<file path="config.mk">
export PLATFORM = ihp-sg13g2
export DESIGN_NAME = seg7_display_scanner
export DESIGN_NICKNAME = d
export VERILOG_FILES = /design/src/rtl/seg7_pkg.sv /design/src/rtl/hex_to_seg7.sv /design/src/rtl/seg7_display_scanner.sv
export SDC_FILE = /design/constraint.sdc
export NUM_CORES = 1
export LEC_CHECK = 0
export BUFFER_PORTS_ARGS = -buffer_cell sg13g2_buf_2
export CAP_MARGIN = 20
export CORE_MARGIN = 20
export CORE_UTILIZATION = 45
export DETAILED_ROUTE_END_ITERATION = 8
export GPL_TIMING_DRIVEN = 0
export REMOVE_ABC_BUFFERS = 1
export SKIP_CTS_REPAIR_TIMING = 1
export SLEW_MARGIN = 20
export SYNTH_ARGS = -nofsm -noshare
export SYNTH_HDL_FRONTEND = slang
export SYNTH_SLANG_ARGS = --single-unit
</file>
<file path="constraint.sdc">
create_clock -name clk -period 3.25 [get_ports clk]
set_clock_uncertainty 0.1 [all_clocks]
set_input_delay 0.8125 -clock clk [delete_from_list [all_inputs] [get_ports clk]]
set_output_delay 0.8125 -clock clk [all_outputs]
set_load 0.01 [all_outputs]
</file>
<file path="src/rtl/seg7_pkg.sv">
// rtl/seg7_pkg.sv - shared seven-segment constants and helpers
package seg7_pkg;

    localparam logic [3:0] AN_OFF  = 4'b1111;
    localparam logic [6:0] SEG_OFF = 7'b1111111;

    // Active-low {g,f,e,d,c,b,a}; entry 0 sits in the least significant slice.
    localparam logic [15:0][6:0] SEG7_HEX = {
        7'b0001110, 7'b0000110, 7'b0100001, 7'b1000110,
        7'b0000011, 7'b0001000, 7'b0010000, 7'b0000000,
        7'b1111000, 7'b0000010, 7'b0010010, 7'b0011001,
        7'b0110000, 7'b0100100, 7'b1111001, 7'b1000000
    };

    function automatic logic [3:0] digit_enable(input logic [1:0] idx);
        return ~(4'b0001 << idx);
    endfunction

endpackage

</file>
<file path="src/rtl/hex_to_seg7.sv">
// rtl/hex_to_seg7.sv - combinational nibble to active-low segment decoder
module hex_to_seg7
    import seg7_pkg::*;
(
    input  logic [3:0] i_nibble,
    output logic [6:0] o_seg
);

    assign o_seg = SEG7_HEX[i_nibble];

endmodule

</file>
<file path="src/rtl/seg7_display_scanner.sv">
// rtl/seg7_display_scanner.sv - 4-digit multiplexed hex display with frame-synchronous update
module seg7_display_scanner
    import seg7_pkg::*;
#(
    parameter int REFRESH_DIV = 100000
) (
    input  logic        clk,
    input  logic        rst,
    input  logic [15:0] data_in,
    input  logic        data_valid,
    input  logic        blank_lead,
    output logic [3:0]  an,
    output logic [6:0]  seg,
    output logic        dp,
    output logic        frame_done
);

    localparam int CW = (REFRESH_DIV > 1) ? $clog2(REFRESH_DIV) : 1;
    localparam logic [CW-1:0] DIV_MAX = CW'(REFRESH_DIV - 1);

    logic [CW-1:0] r_div_cnt;
    logic [1:0]    r_dig_idx;
    logic [15:0]   r_disp;
    logic [15:0]   r_pend;
    logic          r_pending;
    logic          r_blank;
    logic [3:0]    r_an;
    logic [6:0]    r_seg;

    logic          w_tc;
    logic          w_boundary;
    logic [3:0]    w_nibble;
    logic [6:0]    w_seg;
    logic          w_blank;

    assign w_tc       = (r_div_cnt == DIV_MAX);
    assign w_boundary = w_tc && (r_dig_idx == 2'd3);

    always_comb begin
        w_nibble = r_disp[3:0];
        w_blank  = 1'b0;
        case (r_dig_idx)
            2'd0: w_nibble = r_disp[3:0];
            2'd1: begin
                w_nibble = r_disp[7:4];
                w_blank  = r_blank && (r_disp[15:4] == 12'h000);
            end
            2'd2: begin
                w_nibble = r_disp[11:8];
                w_blank  = r_blank && (r_disp[15:8] == 8'h00);
            end
            default: begin
                w_nibble = r_disp[15:12];
                w_blank  = r_blank && (r_disp[15:12] == 4'h0);
            end
        endcase
    end

    hex_to_seg7 u_dec (
        .i_nibble (w_nibble),
        .o_seg    (w_seg)
    );

    always_ff @(posedge clk) begin
        if (rst) begin
            r_div_cnt <= '0;
            r_dig_idx <= 2'd0;
            r_disp    <= 16'h0000;
            r_pend    <= 16'h0000;
            r_pending <= 1'b0;
            r_blank   <= 1'b0;
            r_an      <= AN_OFF;
            r_seg     <= SEG_OFF;
        end else begin
            r_div_cnt <= w_tc ? '0 : r_div_cnt + CW'(1);
            if (w_tc) begin
                r_dig_idx <= r_dig_idx + 2'd1;
                r_blank   <= blank_lead;
            end
            // A strobe landing on the boundary goes straight to the display buffer.
            if (w_boundary) begin
                if (data_valid) begin
                    r_disp    <= data_in;
                    r_pending <= 1'b0;
                end else if (r_pending) begin
                    r_disp    <= r_pend;
                    r_pending <= 1'b0;
                end
            end else if (data_valid) begin
                r_pend    <= data_in;
                r_pending <= 1'b1;
            end
            if (w_blank) begin
                r_an  <= AN_OFF;
                r_seg <= SEG_OFF;
            end else begin
                r_an  <= digit_enable(r_dig_idx);
                r_seg <= w_seg;
            end
        end
    end

    assign an         = r_an;
    assign seg        = r_seg;
    assign dp         = 1'b1;
    assign frame_done = w_boundary;

endmodule

</file>
### After elaboration in Yosys (flattened, before gate mapping)

Memories as Yosys holds them, arrays and structs flattened. A register that Yosys moved wholly into a read port is not among the register bits.
Cells that the tools add are included.

| word-level totals | value |
|---|---|
| bits in read-only memories | 112 |
| output and inout bits | 13 |
| bits in registers | 57 |
| bits of input ports | 20 |
| memories | 1 |

Memories:

| name | words | bits a word | rd ports | clocked after memory_dff | write ports | line | text |
|---|---|---|---|---|---|---|---|
| (name not given) | 16 | 7 | 1 | 1 | 0 | hex_to_seg7.sv:9 | `assign o_seg = SEG7_HEX[i_nibble];` |

| cells by class | value |
|---|---|
| bitwise gates (word level) | 2 |
| equal/unequal tests | 4 |
| reduce and logical (&&, ||, !) cells | 14 |
| shift-type cells | 1 |
| muxes and demuxes | 4 |
| add/sub/neg operators | 2 |

Operators with widths:

| cell | count |
|---|---|
| 2-to-1 mux 16 bit | 2 |
| adder 17 x 1 -> 17 bit, second input constant | 1 |
| == test 17 bit, second input constant | 1 |
| zero test 12 bit | 1 |
| one-hot mux 4 bit (3 select lines) | 1 |
| zero test 8 bit | 1 |
| OR reduction 2 bit | 3 |
| == test 2 bit, second input constant | 2 |
| logical AND 1 bit | 4 |
| zero test 4 bit | 1 |
| inverter 4 bit | 1 |
| AND reduction 2 bit | 2 |
| << shifter 1 x 2 -> 4 bit, first input constant | 1 |
| one-hot mux 1 bit (3 select lines) | 1 |
| adder 2 x 1 -> 2 bit, second input constant | 1 |
| == test 2 x 1 -> 1 bit, second input constant | 1 |
| zero test 2 bit | 1 |
| nonzero test 2 bit | 1 |
| inverter 1 bit | 1 |

### Logic depth before layout (Yosys ltp)

Gate-level depths: netlist (run 1).

| depth | value |
|---|---|
| depth after elaboration | 4 |
| depth in mapped cells | 8 |
| depth with buffers taken out | 5 |

### Hierarchy

A second synthesis (run 1) with hierarchy kept.

| second synthesis, totals | value |
|---|---|
| cell total of the unflattened synthesis | 372 |
| area total of the unflattened synthesis | 6390.2 sq um |

Modules (own cells, without submodules):

| module | cells each | area an instance (sq um) | times used |
|---|---|---|---|
| seg7_display_scanner | 334 | 6022.0 | 1 |
| hex_to_seg7 | 38 | 368.2 | 1 |

### Worst setup path before layout (run 1)

OpenSTA, ideal clock, no wires.

| timing | value |
|---|---|
| kind | register -> output |
| from | register r_div_cnt[0] |
| to | output frame_done |
| arrival time | 0.730 ns |
| data required time | 2.338 ns |
| stages on the path, launching flop included | 5 |
| slack | 1.608 ns |
| path through | dfrbpq_1 and4_1 and2_1 buf_2 and3_2 |

| between the ends | value |
|---|---|
| longest elaborated chain between the ends | 2 |

Ends and longest elaborated chain:

| what | line | text |
|---|---|---|
| start: declaration | seg7_display_scanner.sv:21 | `logic [CW-1:0] r_div_cnt;` |
| start signal: assignment | seg7_display_scanner.sv:75 | `r_div_cnt <= w_tc ? '0 : r_div_cnt + CW'(1);` |
| == test 17 bit | seg7_display_scanner.sv:36 | `assign w_tc = (r_div_cnt == DIV_MAX);` |
| logical AND 1 bit | seg7_display_scanner.sv:37 | `assign w_boundary = w_tc && (r_dig_idx == 2'd3);` |
| end: declaration | seg7_display_scanner.sv:15 | `output logic frame_done` |

Every way passes these cells.

### Worst setup path in the final report (run 1)

| timing | value |
|---|---|
| from | register r_dig_idx[0] |
| to | output frame_done |

| between the ends | value |
|---|---|
| longest elaborated chain between the ends | 2 |

Ends and longest elaborated chain:

| what | line | text |
|---|---|---|
| start: declaration | seg7_display_scanner.sv:22 | `logic [1:0] r_dig_idx;` |
| start signal: assignment | seg7_display_scanner.sv:77 | `r_dig_idx <= r_dig_idx + 2'd1;` |
| == test 2 bit | seg7_display_scanner.sv:37 |  |
| logical AND 1 bit | seg7_display_scanner.sv:37 |  |

Every way passes these cells.

==> results of run 1 <==
[critical path, delay by kind of cell (launching register included)]
kind	cells	cell delay (ps)
buffers and inverters	2	340
DFF	1	180
and+or+nand+nor	3	540
[power by group]
group	total, mW	internal, mW	switching [mW]
Clock	0.581	0.370	0.211
Sequential	1.08	1.08	0.00640
Combinational	0.0792	0.0411	0.0380
Total	1.74	1.49	0.255
[final timing paths]
kind / to / slack [ps] / cells past startpoint
max: frame_done / 960 / 5
min reg2reg: an[2] / 180 / 1
max reg2reg: r_pend[5] / 1380 / 8
min: an[2] / 180 / 1
[flip-flops by register name, summed over array words and instances, names as in the netlist]
register / cells
r_blank: 1
r_div_cnt: 17
r_pend: 16
r_dig_idx: 2
r_pending: 1
r_disp: 16
seg: 7
an: 4
[through the flow]
stage / area, um^2 / util, %
finish: 7190 / 54.59
global route: 7190 / 54.59
CTS: 7190 / 54.59
detailed placement: 6799 / 51.61
global placement: 6595 / 50.07
floorplan: 6314 / -
[area by class of cell]
| cell class | instances | area [um^2] | share of cell area [%] |
|---|---|---|---|
| flip-flops and latches | 64 | 3135 | 43.60 |
| inverters | 2 | 10.89 | 0.1514 |
| repair buffers | 59 | 484.4 | 6.737 |
| multi-input cells | 244 | 2696 | 37.50 |
| clock buffers | 17 | 391.9 | 5.450 |
| tie cells | 65 | 471.7 | 6.561 |
[cells by family (layout without fill, tap and decap cells)]
family	Yosys count	after routing	share of synthesized area [%]
and+or+nand+nor	179	179	25.81
DFF	64	64	51.14
muxes	38	38	12.55
buffers and inverters	25	78	4.765
xor gates and xnor gates	18	18	4.262
AOI/OAI and AO/OA	9	9	1.361
other	1	65	0.1184
[cell usage after synthesis]
cell type	number
mux2_1	34
and4_1	2
nand3_1	10
nor3_1	18
a21oi_1	3
or2_1	6
inv_1	2
nor2_1	59
and3_2	1
nor4_2	2
buf_4	2
tiehi	1
or4_1	1
nand3b_1	3
buf_2	7
nor2b_2	1
nand2_1	14
nor3_2	1
xnor2_1	8
nand2_2	1
a22oi_1	1
and2_1	4
nor4_1	3
and3_1	1
buf_1	10
dfrbpq_1	64
nor2b_1	37
nand4_1	7
buf_8	3
nand2b_1	8
xor2_1	10
buf_16	1
mux4_1	4
o21ai_1	5
[metal layers]
| layer | track usage [%] | up-vias | wire, um |
|---|---|---|---|
| Metal1 | - | 1352 | - |
| Metal2 | 13.74 | 1054 | 5188 |
| Metal3 | 8.934 | 22 | 4113 |
| Metal4 | 0 | 4 | 93 |
| Metal5 | 0 | - | 33 |
==> key figures, run 1 <==
Route
  • Vias: 2432
  • Vias/cell: 5.392
  • DRT iter0 DRCs: 64
  • Final wirelength: 9428 um
  • DRT antenna net count: 0
  • # DRC: 0
  • DR WL/cell: 20.90 um
  • DRT Pass-1 Iters: 4

Setup path
  • CP max FO: 8
  • Reg2reg start: r_dig_idx[0]
  • Setup crit start kind: flop
  • Path type of the worst setup path: flop to output pin
  • CP max-delay cell: buf_1
  • CP endpoint kind: output pin
  • CP Cell Sequence: buf_1 -> nand2_1 -> nor3_1 -> and3_2 -> buf_2
  • Critical Path Source: r_dig_idx[0]
  • CP max stage delay: 240 ps
  • CP required: 2340 ps
  • WP data arrival: 1380 ps

STA
  • Period utilization: 70.57%
  • WHS: 181.6 ps
  • Fin crit period: 2294 ps
  • Final setup margin: 956.4 ps
  • Slew headroom: 89.13%
  • Final slew viol count: 0
  • Endpoints failing hold: 0
  • RSZ-0062 raised after global routing: no
  • Max Freq: 0.4360 GHz
  • Max-fanout violation count: 1
  • Setup TNS: 0 ps
  • Final setup fails: 0
  • Actual slew at the worst max-slew pin: 272.5 ps

Logic synthesis
  • Sequential fraction of the synthesis area: 51.14%
  • Area contributors post-synth: dfrbpq_1 (51%), mux2_1 (10%), nor2_1 (7.0%), nor2b_1 (5.5%), nor3_1 (2.7%)
  • Synth area leader: dfrbpq_1
  • Mean Syn Cell Area: 18.36 um^2
  • Top cell type's share of synthesized area: 51.14%
  • Yosys cell types: 34
  • Ys Warns: 1
  • Synthesized flop and latch total: 64
  • Gate Count Post-Synth: 334
  • Mapped Area: 0.006131 mm^2

Placement
  • Placed Instances: 434
  • HPWL after DPL: 7205 um
  • DP Worst Slack: 730.3 ps
  • GPL Wtd Cong: 0.4913
  • I/O Buffers: 31

GRT
  • Largest net degree at the start of global routing: 17
  • First-pass GRT wire length: 15300 um
  • Initial antenna violation count: 0
  • Gr usage total: 5.530%
  • Gr ovfl total: 0
  • Vias in the first global route: 2585

Clock tree
  • Clock latency on the worst-skew pair: 320 ps
  • H-tree depth: 4
  • Clock sink total: 64
  • CTS clk-pin slew, worst paths: 30 ps
  • Clk buf depth: 2
  • CTS buffer count: 17
  • CTS tree: done
  • Root buffer cell: buf_4

Final layout
  • Area growth syn-to-layout: 17.28%
  • Share of layout cells above drive strength 1: 11.97%
  • Fillers: 753
  • Commonest non-fill, non-tap cell in the layout: tiehi
  • Nets: 473
  • Diode count: 0
  • Final non-filler cell total: 451
  • Commonest cells after routing, fill and taps aside: tiehi (65), dfrbpq_1 (64), nor2_1 (59)

Outcome
  • Violated checks: max-fanout violations
  • Status: finished with violations

Hold path
  • Hold Startpoint: r_dig_idx[1]
  • Worst hold path class: flop to flop

Pwr
  • LEAKAGE: 403.9 nW
  • Power per cell area: 242.5 mW/mm^2
  • Power, Total: 1.744 mW
  • Peak VDD IR: 3.050 mV

Floorplanning
  • Height of the chip: 156.7 um
  • Die Wd: 156.7 um
  • I/O pin total: 33
  • # Taps: 0
  • Num rows: 30
  • Die footprint: 0.02456 mm^2
  • Total core area: 0.01317 mm^2
  • Initial Util: 46.54%

Job
  • Max-capacitance violation count: 0
Note: power is estimated with default switching activity, not from simulation.
==> run 2: changes to the inputs <==
--- a/config.mk
+++ b/config.mk
@@ -11,6 +11,7 @@
 export CORE_UTILIZATION = 45
 export DETAILED_ROUTE_END_ITERATION = 8
 export GPL_TIMING_DRIVEN = 0
+export PLACE_DENSITY = 0.67
 export REMOVE_ABC_BUFFERS = 1
 export SKIP_CTS_REPAIR_TIMING = 1
 export SLEW_MARGIN = 20
==> constraint.sdc (replaced) <==
create_clock -name clk -period 1.9 [get_ports clk]
set_clock_uncertainty 0.1 [all_clocks]
set_input_delay 0.475 -clock clk [delete_from_list [all_inputs] [get_ports clk]]
set_output_delay 0.475 -clock clk [all_outputs]
set_load 0.01 [all_outputs]
==> run 2 against run 1 <==
Against the previous run:
- register-to-register slack worse by 1100 ps
- critical endpoint unchanged
- first-iteration DRC count rose by 53%
- largest cell class unchanged
- power grew 71%
- worst setup slack got worse by 870 ps
- design area increased by 0.53%
- critical path depth decreased by 1
- combinational power grew 72%
- hold slack better by 9.8 ps
- the flow still finishes with violations (max-fanout violations)
- clock power increased by 71%
- die area unchanged
==> key figures, run 2 (synthesis gave the netlist of run 1 again) <==
Floorplanning
  • Num rows: 30
  • Initial Util: 46.54%
  • Die Wd: 156.7 um
  • # Taps: 0
  • Height of the chip: 156.7 um
  • Die footprint: 0.02456 mm^2
  • Total core area: 0.01317 mm^2
  • I/O pin total: 33

Outcome
  • Violated checks: max-fanout violations
  • Status: finished with violations

Route
  • DRT antenna net count: 0
  • Vias: 2422
  • DR WL/cell: 20.51 um
  • DRT Pass-1 Iters: 4
  • DRT iter0 DRCs: 98
  • Final wirelength: 9330 um
  • Vias/cell: 5.323
  • # DRC: 0

Final layout
  • Share of layout cells above drive strength 1: 12.31%
  • Flip-flop count of the largest register after layout: 17
  • Biggest regs: r_div_cnt x17, r_disp x16, r_pend x16
  • Storage cell area: 0.003135 mm^2
  • Fin util: 54.88%
  • Commonest non-fill, non-tap cell in the layout: tiehi
  • Nets: 477
  • Area of the multi-input gates: 0.002703 mm^2
  • Diode count: 0
  • Commonest cells after routing, fill and taps aside: tiehi (65), dfrbpq_1 (64), nor2_1 (59)
  • Area growth syn-to-layout: 17.90%
  • Largest Register: r_div_cnt
  • Fillers: 743
  • Final non-filler cell total: 455

Placement
  • HPWL after DPL: 7148 um
  • GPL Wtd Cong: 0.4865
  • Placed Instances: 435
  • I/O Buffers: 31

GRT
  • Vias in the first global route: 2557
  • Largest net degree at the start of global routing: 17
  • Gr ovfl total: 0
  • Gr usage total: 5.526%
  • Metal3 Resource Use GR: 8.674%
  • Metal2 Track Usage GR: 14.06%
  • First-pass GRT wire length: 15220 um
  • Top Usage Layer GRT: Metal2
  • Initial antenna violation count: 0
  • Global routing usage on Metal4: 0%

STA
  • Slew headroom: 90.12%
  • WHS: 191.4 ps
  • Period utilization: 95.26%
  • Endpoints failing hold: 0
  • Max Freq: 0.5525 GHz
  • Fin crit period: 1810 ps
  • Final slew viol count: 0
  • Actual slew at the worst max-slew pin: 247.6 ps
  • Final setup fails: 0
  • Max-fanout violation count: 1

Setup path
  • Setup crit start kind: flop
  • WP data arrival: 1230 ps
  • Crit-path leading delay family: simple AND/OR/NAND/NOR gates
  • WP buf/inv: 1
  • CP Cell Sequence: nand2b_1 -> nor4_2 -> and3_2 -> buf_2
  • CP max-delay cell: dfrbpq_1
  • CP max stage delay: 240 ps
  • CP required: 1320 ps
  • CP endpoint kind: output pin
  • CP max FO: 5
  • Path type of the worst setup path: flop to output pin

Pwr
  • Power per cell area: 412.5 mW/mm^2
  • LEAKAGE: 401.4 nW
  • Peak VDD IR: 4.708 mV
  • Power, Total: 2.982 mW

Job
  • Max-capacitance violation count: 0

Clock tree
  • Root buffer cell: buf_4
  • H-tree depth: 4
  • CTS tree: done
  • Clock sink total: 64
  • CTS buffer count: 17
  • Clock latency on the worst-skew pair: 330 ps
  • CTS clk-pin slew, worst paths: 30 ps
  • Clk buf depth: 2

Hold path
  • Worst hold path class: flop to flop
run 2: changes by cell type in the layout (fill, tap and decap cells not counted), sizes merged:
| cell | previous run | this run |
|---|---|---|
| buf | 76 | 80 |
run 2: per-stage QoR:
stage / setup TNS (ps) / worst slack [ps] / instance area, um^2
after detailed placement: -2193 / -253.7 / 6806
after floorplan: 0 / 410.0 / 6314
after global placement: -3282 / -226.9 / 6595
after CTS: -102.3 / -102.3 / 7198
final: 0 / 90.08 / 7229
after global routing: -19.41 / -19.41 / 7229
run 2: where the power goes:
group | total (mW) | internal [mW] | switching [mW]
clock network | 0.992 | 0.633 | 0.359
logic | 0.136 | 0.0707 | 0.0648
registers | 1.85 | 1.84 | 0.0111
total | 2.98 | 2.55 | 0.435
run 2: path summary, 6_finish.rpt:
check / slack [ps] / cells after the start / to / from
setup / recovery: 90 / 4 / frame_done / r_div_cnt[7]
setup reg to reg: 260 / 8 / r_disp[3] / r_div_cnt[7]
hold / removal: 190 / 1 / an[2] / r_dig_idx[1]
hold reg to reg: 190 / 1 / an[2] / r_dig_idx[1]
run 2: layout make-up:
type / instances / area share (%)
sequential: 64 / 43.37
multi-input combinational: 244 / 37.40
timing repair buffer: 63 / 7.129
tie: 65 / 6.526
clock buffer: 17 / 5.422
inverter: 2 / 0.1506
run 2: routing by layer:
layer	share of wire, %	wire (um)	up-vias
Metal1	-	-	1353
Metal4	1.2	111	0
Metal3	44	4136	15
Metal2	54	5082	1054
Metal5	0	0	-
==> run 3: changes to the inputs <==
--- a/config.mk
+++ b/config.mk
@@ -7,13 +7,13 @@
 export LEC_CHECK = 0
 export BUFFER_PORTS_ARGS = -buffer_cell sg13g2_buf_2
 export CAP_MARGIN = 20
-export CORE_MARGIN = 20
 export CORE_UTILIZATION = 45
 export DETAILED_ROUTE_END_ITERATION = 8
 export GPL_TIMING_DRIVEN = 0
 export PLACE_DENSITY = 0.67
 export REMOVE_ABC_BUFFERS = 1
 export SKIP_CTS_REPAIR_TIMING = 1
+export SKIP_LAST_GASP = 1
 export SLEW_MARGIN = 20
 export SYNTH_ARGS = -nofsm -noshare
 export SYNTH_HDL_FRONTEND = slang
==> run 3 against run 2 <==
Against the previous run:
- the flow still finishes with violations (max-fanout violations)
- sequential power barely moved
- first-iteration DRC count is 6.1% lower
- clock-buffer cell count is the same
- flip-flop and latch count unchanged
- power about the same
- clock power is essentially flat
- sequential share of layout area about the same
- hold slack lost 6.6 ps
- largest cell class unchanged
==> key figures, run 3 (synthesis gave the netlist of run 1 again) <==
Placement
  • Placed Instances: 435
  • GPL Wtd Cong: 0.4846
  • I/O Buffers: 31
  • HPWL after DPL: 7101 um
  • DP Area: 0.006806 mm^2

Final layout
  • Biggest regs: r_div_cnt x17, r_disp x16, r_pend x16
  • Fin util: 54.83%
  • Share of layout cells above drive strength 1: 12.56%
  • Commonest cells after routing, fill and taps aside: tiehi (65), dfrbpq_1 (64), nor2_1 (59)
  • Diode count: 0
  • Nets: 476
  • Final non-filler cell total: 454
  • Commonest non-fill, non-tap cell in the layout: tiehi
  • Largest Register: r_div_cnt
  • Finished Cell Area: 0.007223 mm^2
  • Flip-flop count of the largest register after layout: 17
  • Area growth syn-to-layout: 17.82%

Setup path
  • Setup crit start kind: flop
  • CP max stage delay: 230 ps
  • CP Cell Sequence: or2_1 -> nor4_2 -> and3_2 -> buf_2
  • CP required: 1320 ps
  • CP max FO: 4
  • CP max-delay cell: nor4_2
  • CP endpoint kind: output pin
  • Path type of the worst setup path: flop to output pin
  • WP data arrival: 1210 ps

Route
  • Final wirelength: 9256 um
  • # DRC: 0
  • Routed length on Metal3: 4073 um
  • DRT iter0 DRCs: 92
  • Vias/cell: 5.396
  • DRT antenna net count: 0
  • Uppermost layer routed: Metal4
  • DRT Pass-1 Iters: 4
  • DR WL/cell: 20.39 um
  • Vias: 2450
  • Wl on Metal2: 5088 um
  • DR WL Metal4: 93 um

STA
  • Max Freq: 0.5588 GHz
  • Endpoints failing hold: 0
  • Fin crit period: 1790 ps
  • Max-fanout violation count: 1
  • Final setup fails: 0
  • Slew headroom: 90.28%
  • Final slew viol count: 0
  • Actual slew at the worst max-slew pin: 243.8 ps
  • Period utilization: 94.19%

Clock tree
  • Root buffer cell: buf_4
  • Clk buf depth: 2
  • CTS buffer count: 17
  • CTS tree: done
  • CTS clk-pin slew, worst paths: 30 ps
  • Clock latency on the worst-skew pair: 330 ps
  • Clock sink total: 64
  • H-tree depth: 4

Floorplanning
  • I/O pin total: 33
  • # Taps: 0
  • Total core area: 0.01317 mm^2
  • Height of the chip: 151.7 um
  • Die Wd: 151.7 um
  • Initial Util: 46.54%
  • Die footprint: 0.02302 mm^2
  • Num rows: 30

Outcome
  • Status: finished with violations
  • Violated checks: max-fanout violations

GRT
  • Initial antenna violation count: 0
  • First-pass GRT wire length: 15390 um
  • Gr usage total: 5.840%
  • Vias in the first global route: 2607
  • Gr ovfl total: 0
  • Largest net degree at the start of global routing: 17

Pwr
  • LEAKAGE: 402.5 nW
  • Peak VDD IR: 7.182 mV
  • Power per cell area: 413.1 mW/mm^2

Job
  • Max-capacitance violation count: 0

Hold path
  • Worst hold path class: flop to flop
==> run 3: cell types whose count changed in the layout (fill, tap and decap cells not counted), sizes merged <==
cell and change:
buf -1
==> run 3: path summary, 6_finish.rpt <==
kind / startpoint / to / slack [ps] / cells past startpoint
worst max register to register: r_div_cnt[8] / r_disp[11] / 310 / 8
worst min-delay path: r_dig_idx[1] / an[2] / 180 / 1
worst max-delay path: r_div_cnt[8] / frame_done / 110 / 4
worst min register to register: r_dig_idx[1] / an[2] / 180 / 1
==> run 3: final cells by class <==
cell class | instances | area, um^2
clock buffer | 17 | 391.9
inverter | 2 | 10.89
sequential | 64 | 3135
multi-input combinational | 244 | 2703
fill | 750 | 5949
timing repair buffer | 62 | 509.8
tie | 65 | 471.7
==> run 3: power by group <==
part           internal [mW]  switching (mW)
logic                 0.0709          0.0656
clock network          0.633           0.360
registers               1.84          0.0105
==> run 3: worst max-delay path: cells and delay by family, from the launching register on <==
family | cells | cell delay (ps)
and+or+nand+nor | 3 | 580
DFF | 1 | 210
buffers and inverters | 1 | 100
==> run 3: stage by stage <==
stage / setup TNS [ps] / setup WS (ps) / total power, mW / hold slack (ps)
2_1_floorplan: 0 / 410.0 / 1.950 / 181.4
3_3_place_gp: -2852 / -194.7 / 1.994 / 194.6
3_5_place_dp: -2618 / -270.3 / 2.006 / 173.9
4_1_cts: -83.25 / -83.25 / 3.007 / 186.8
5_1_grt: -6.518 / -6.518 / 3.090 / 203.2
6_report: 0 / 110.3 / 2.984 / 184.8
==> run 3: layer usage <==
layer,vias up,track usage (%)
Metal2,1081,14.93
Metal1,1352,-
Metal5,-,0
Metal4,0,0
Metal3,17,9.141
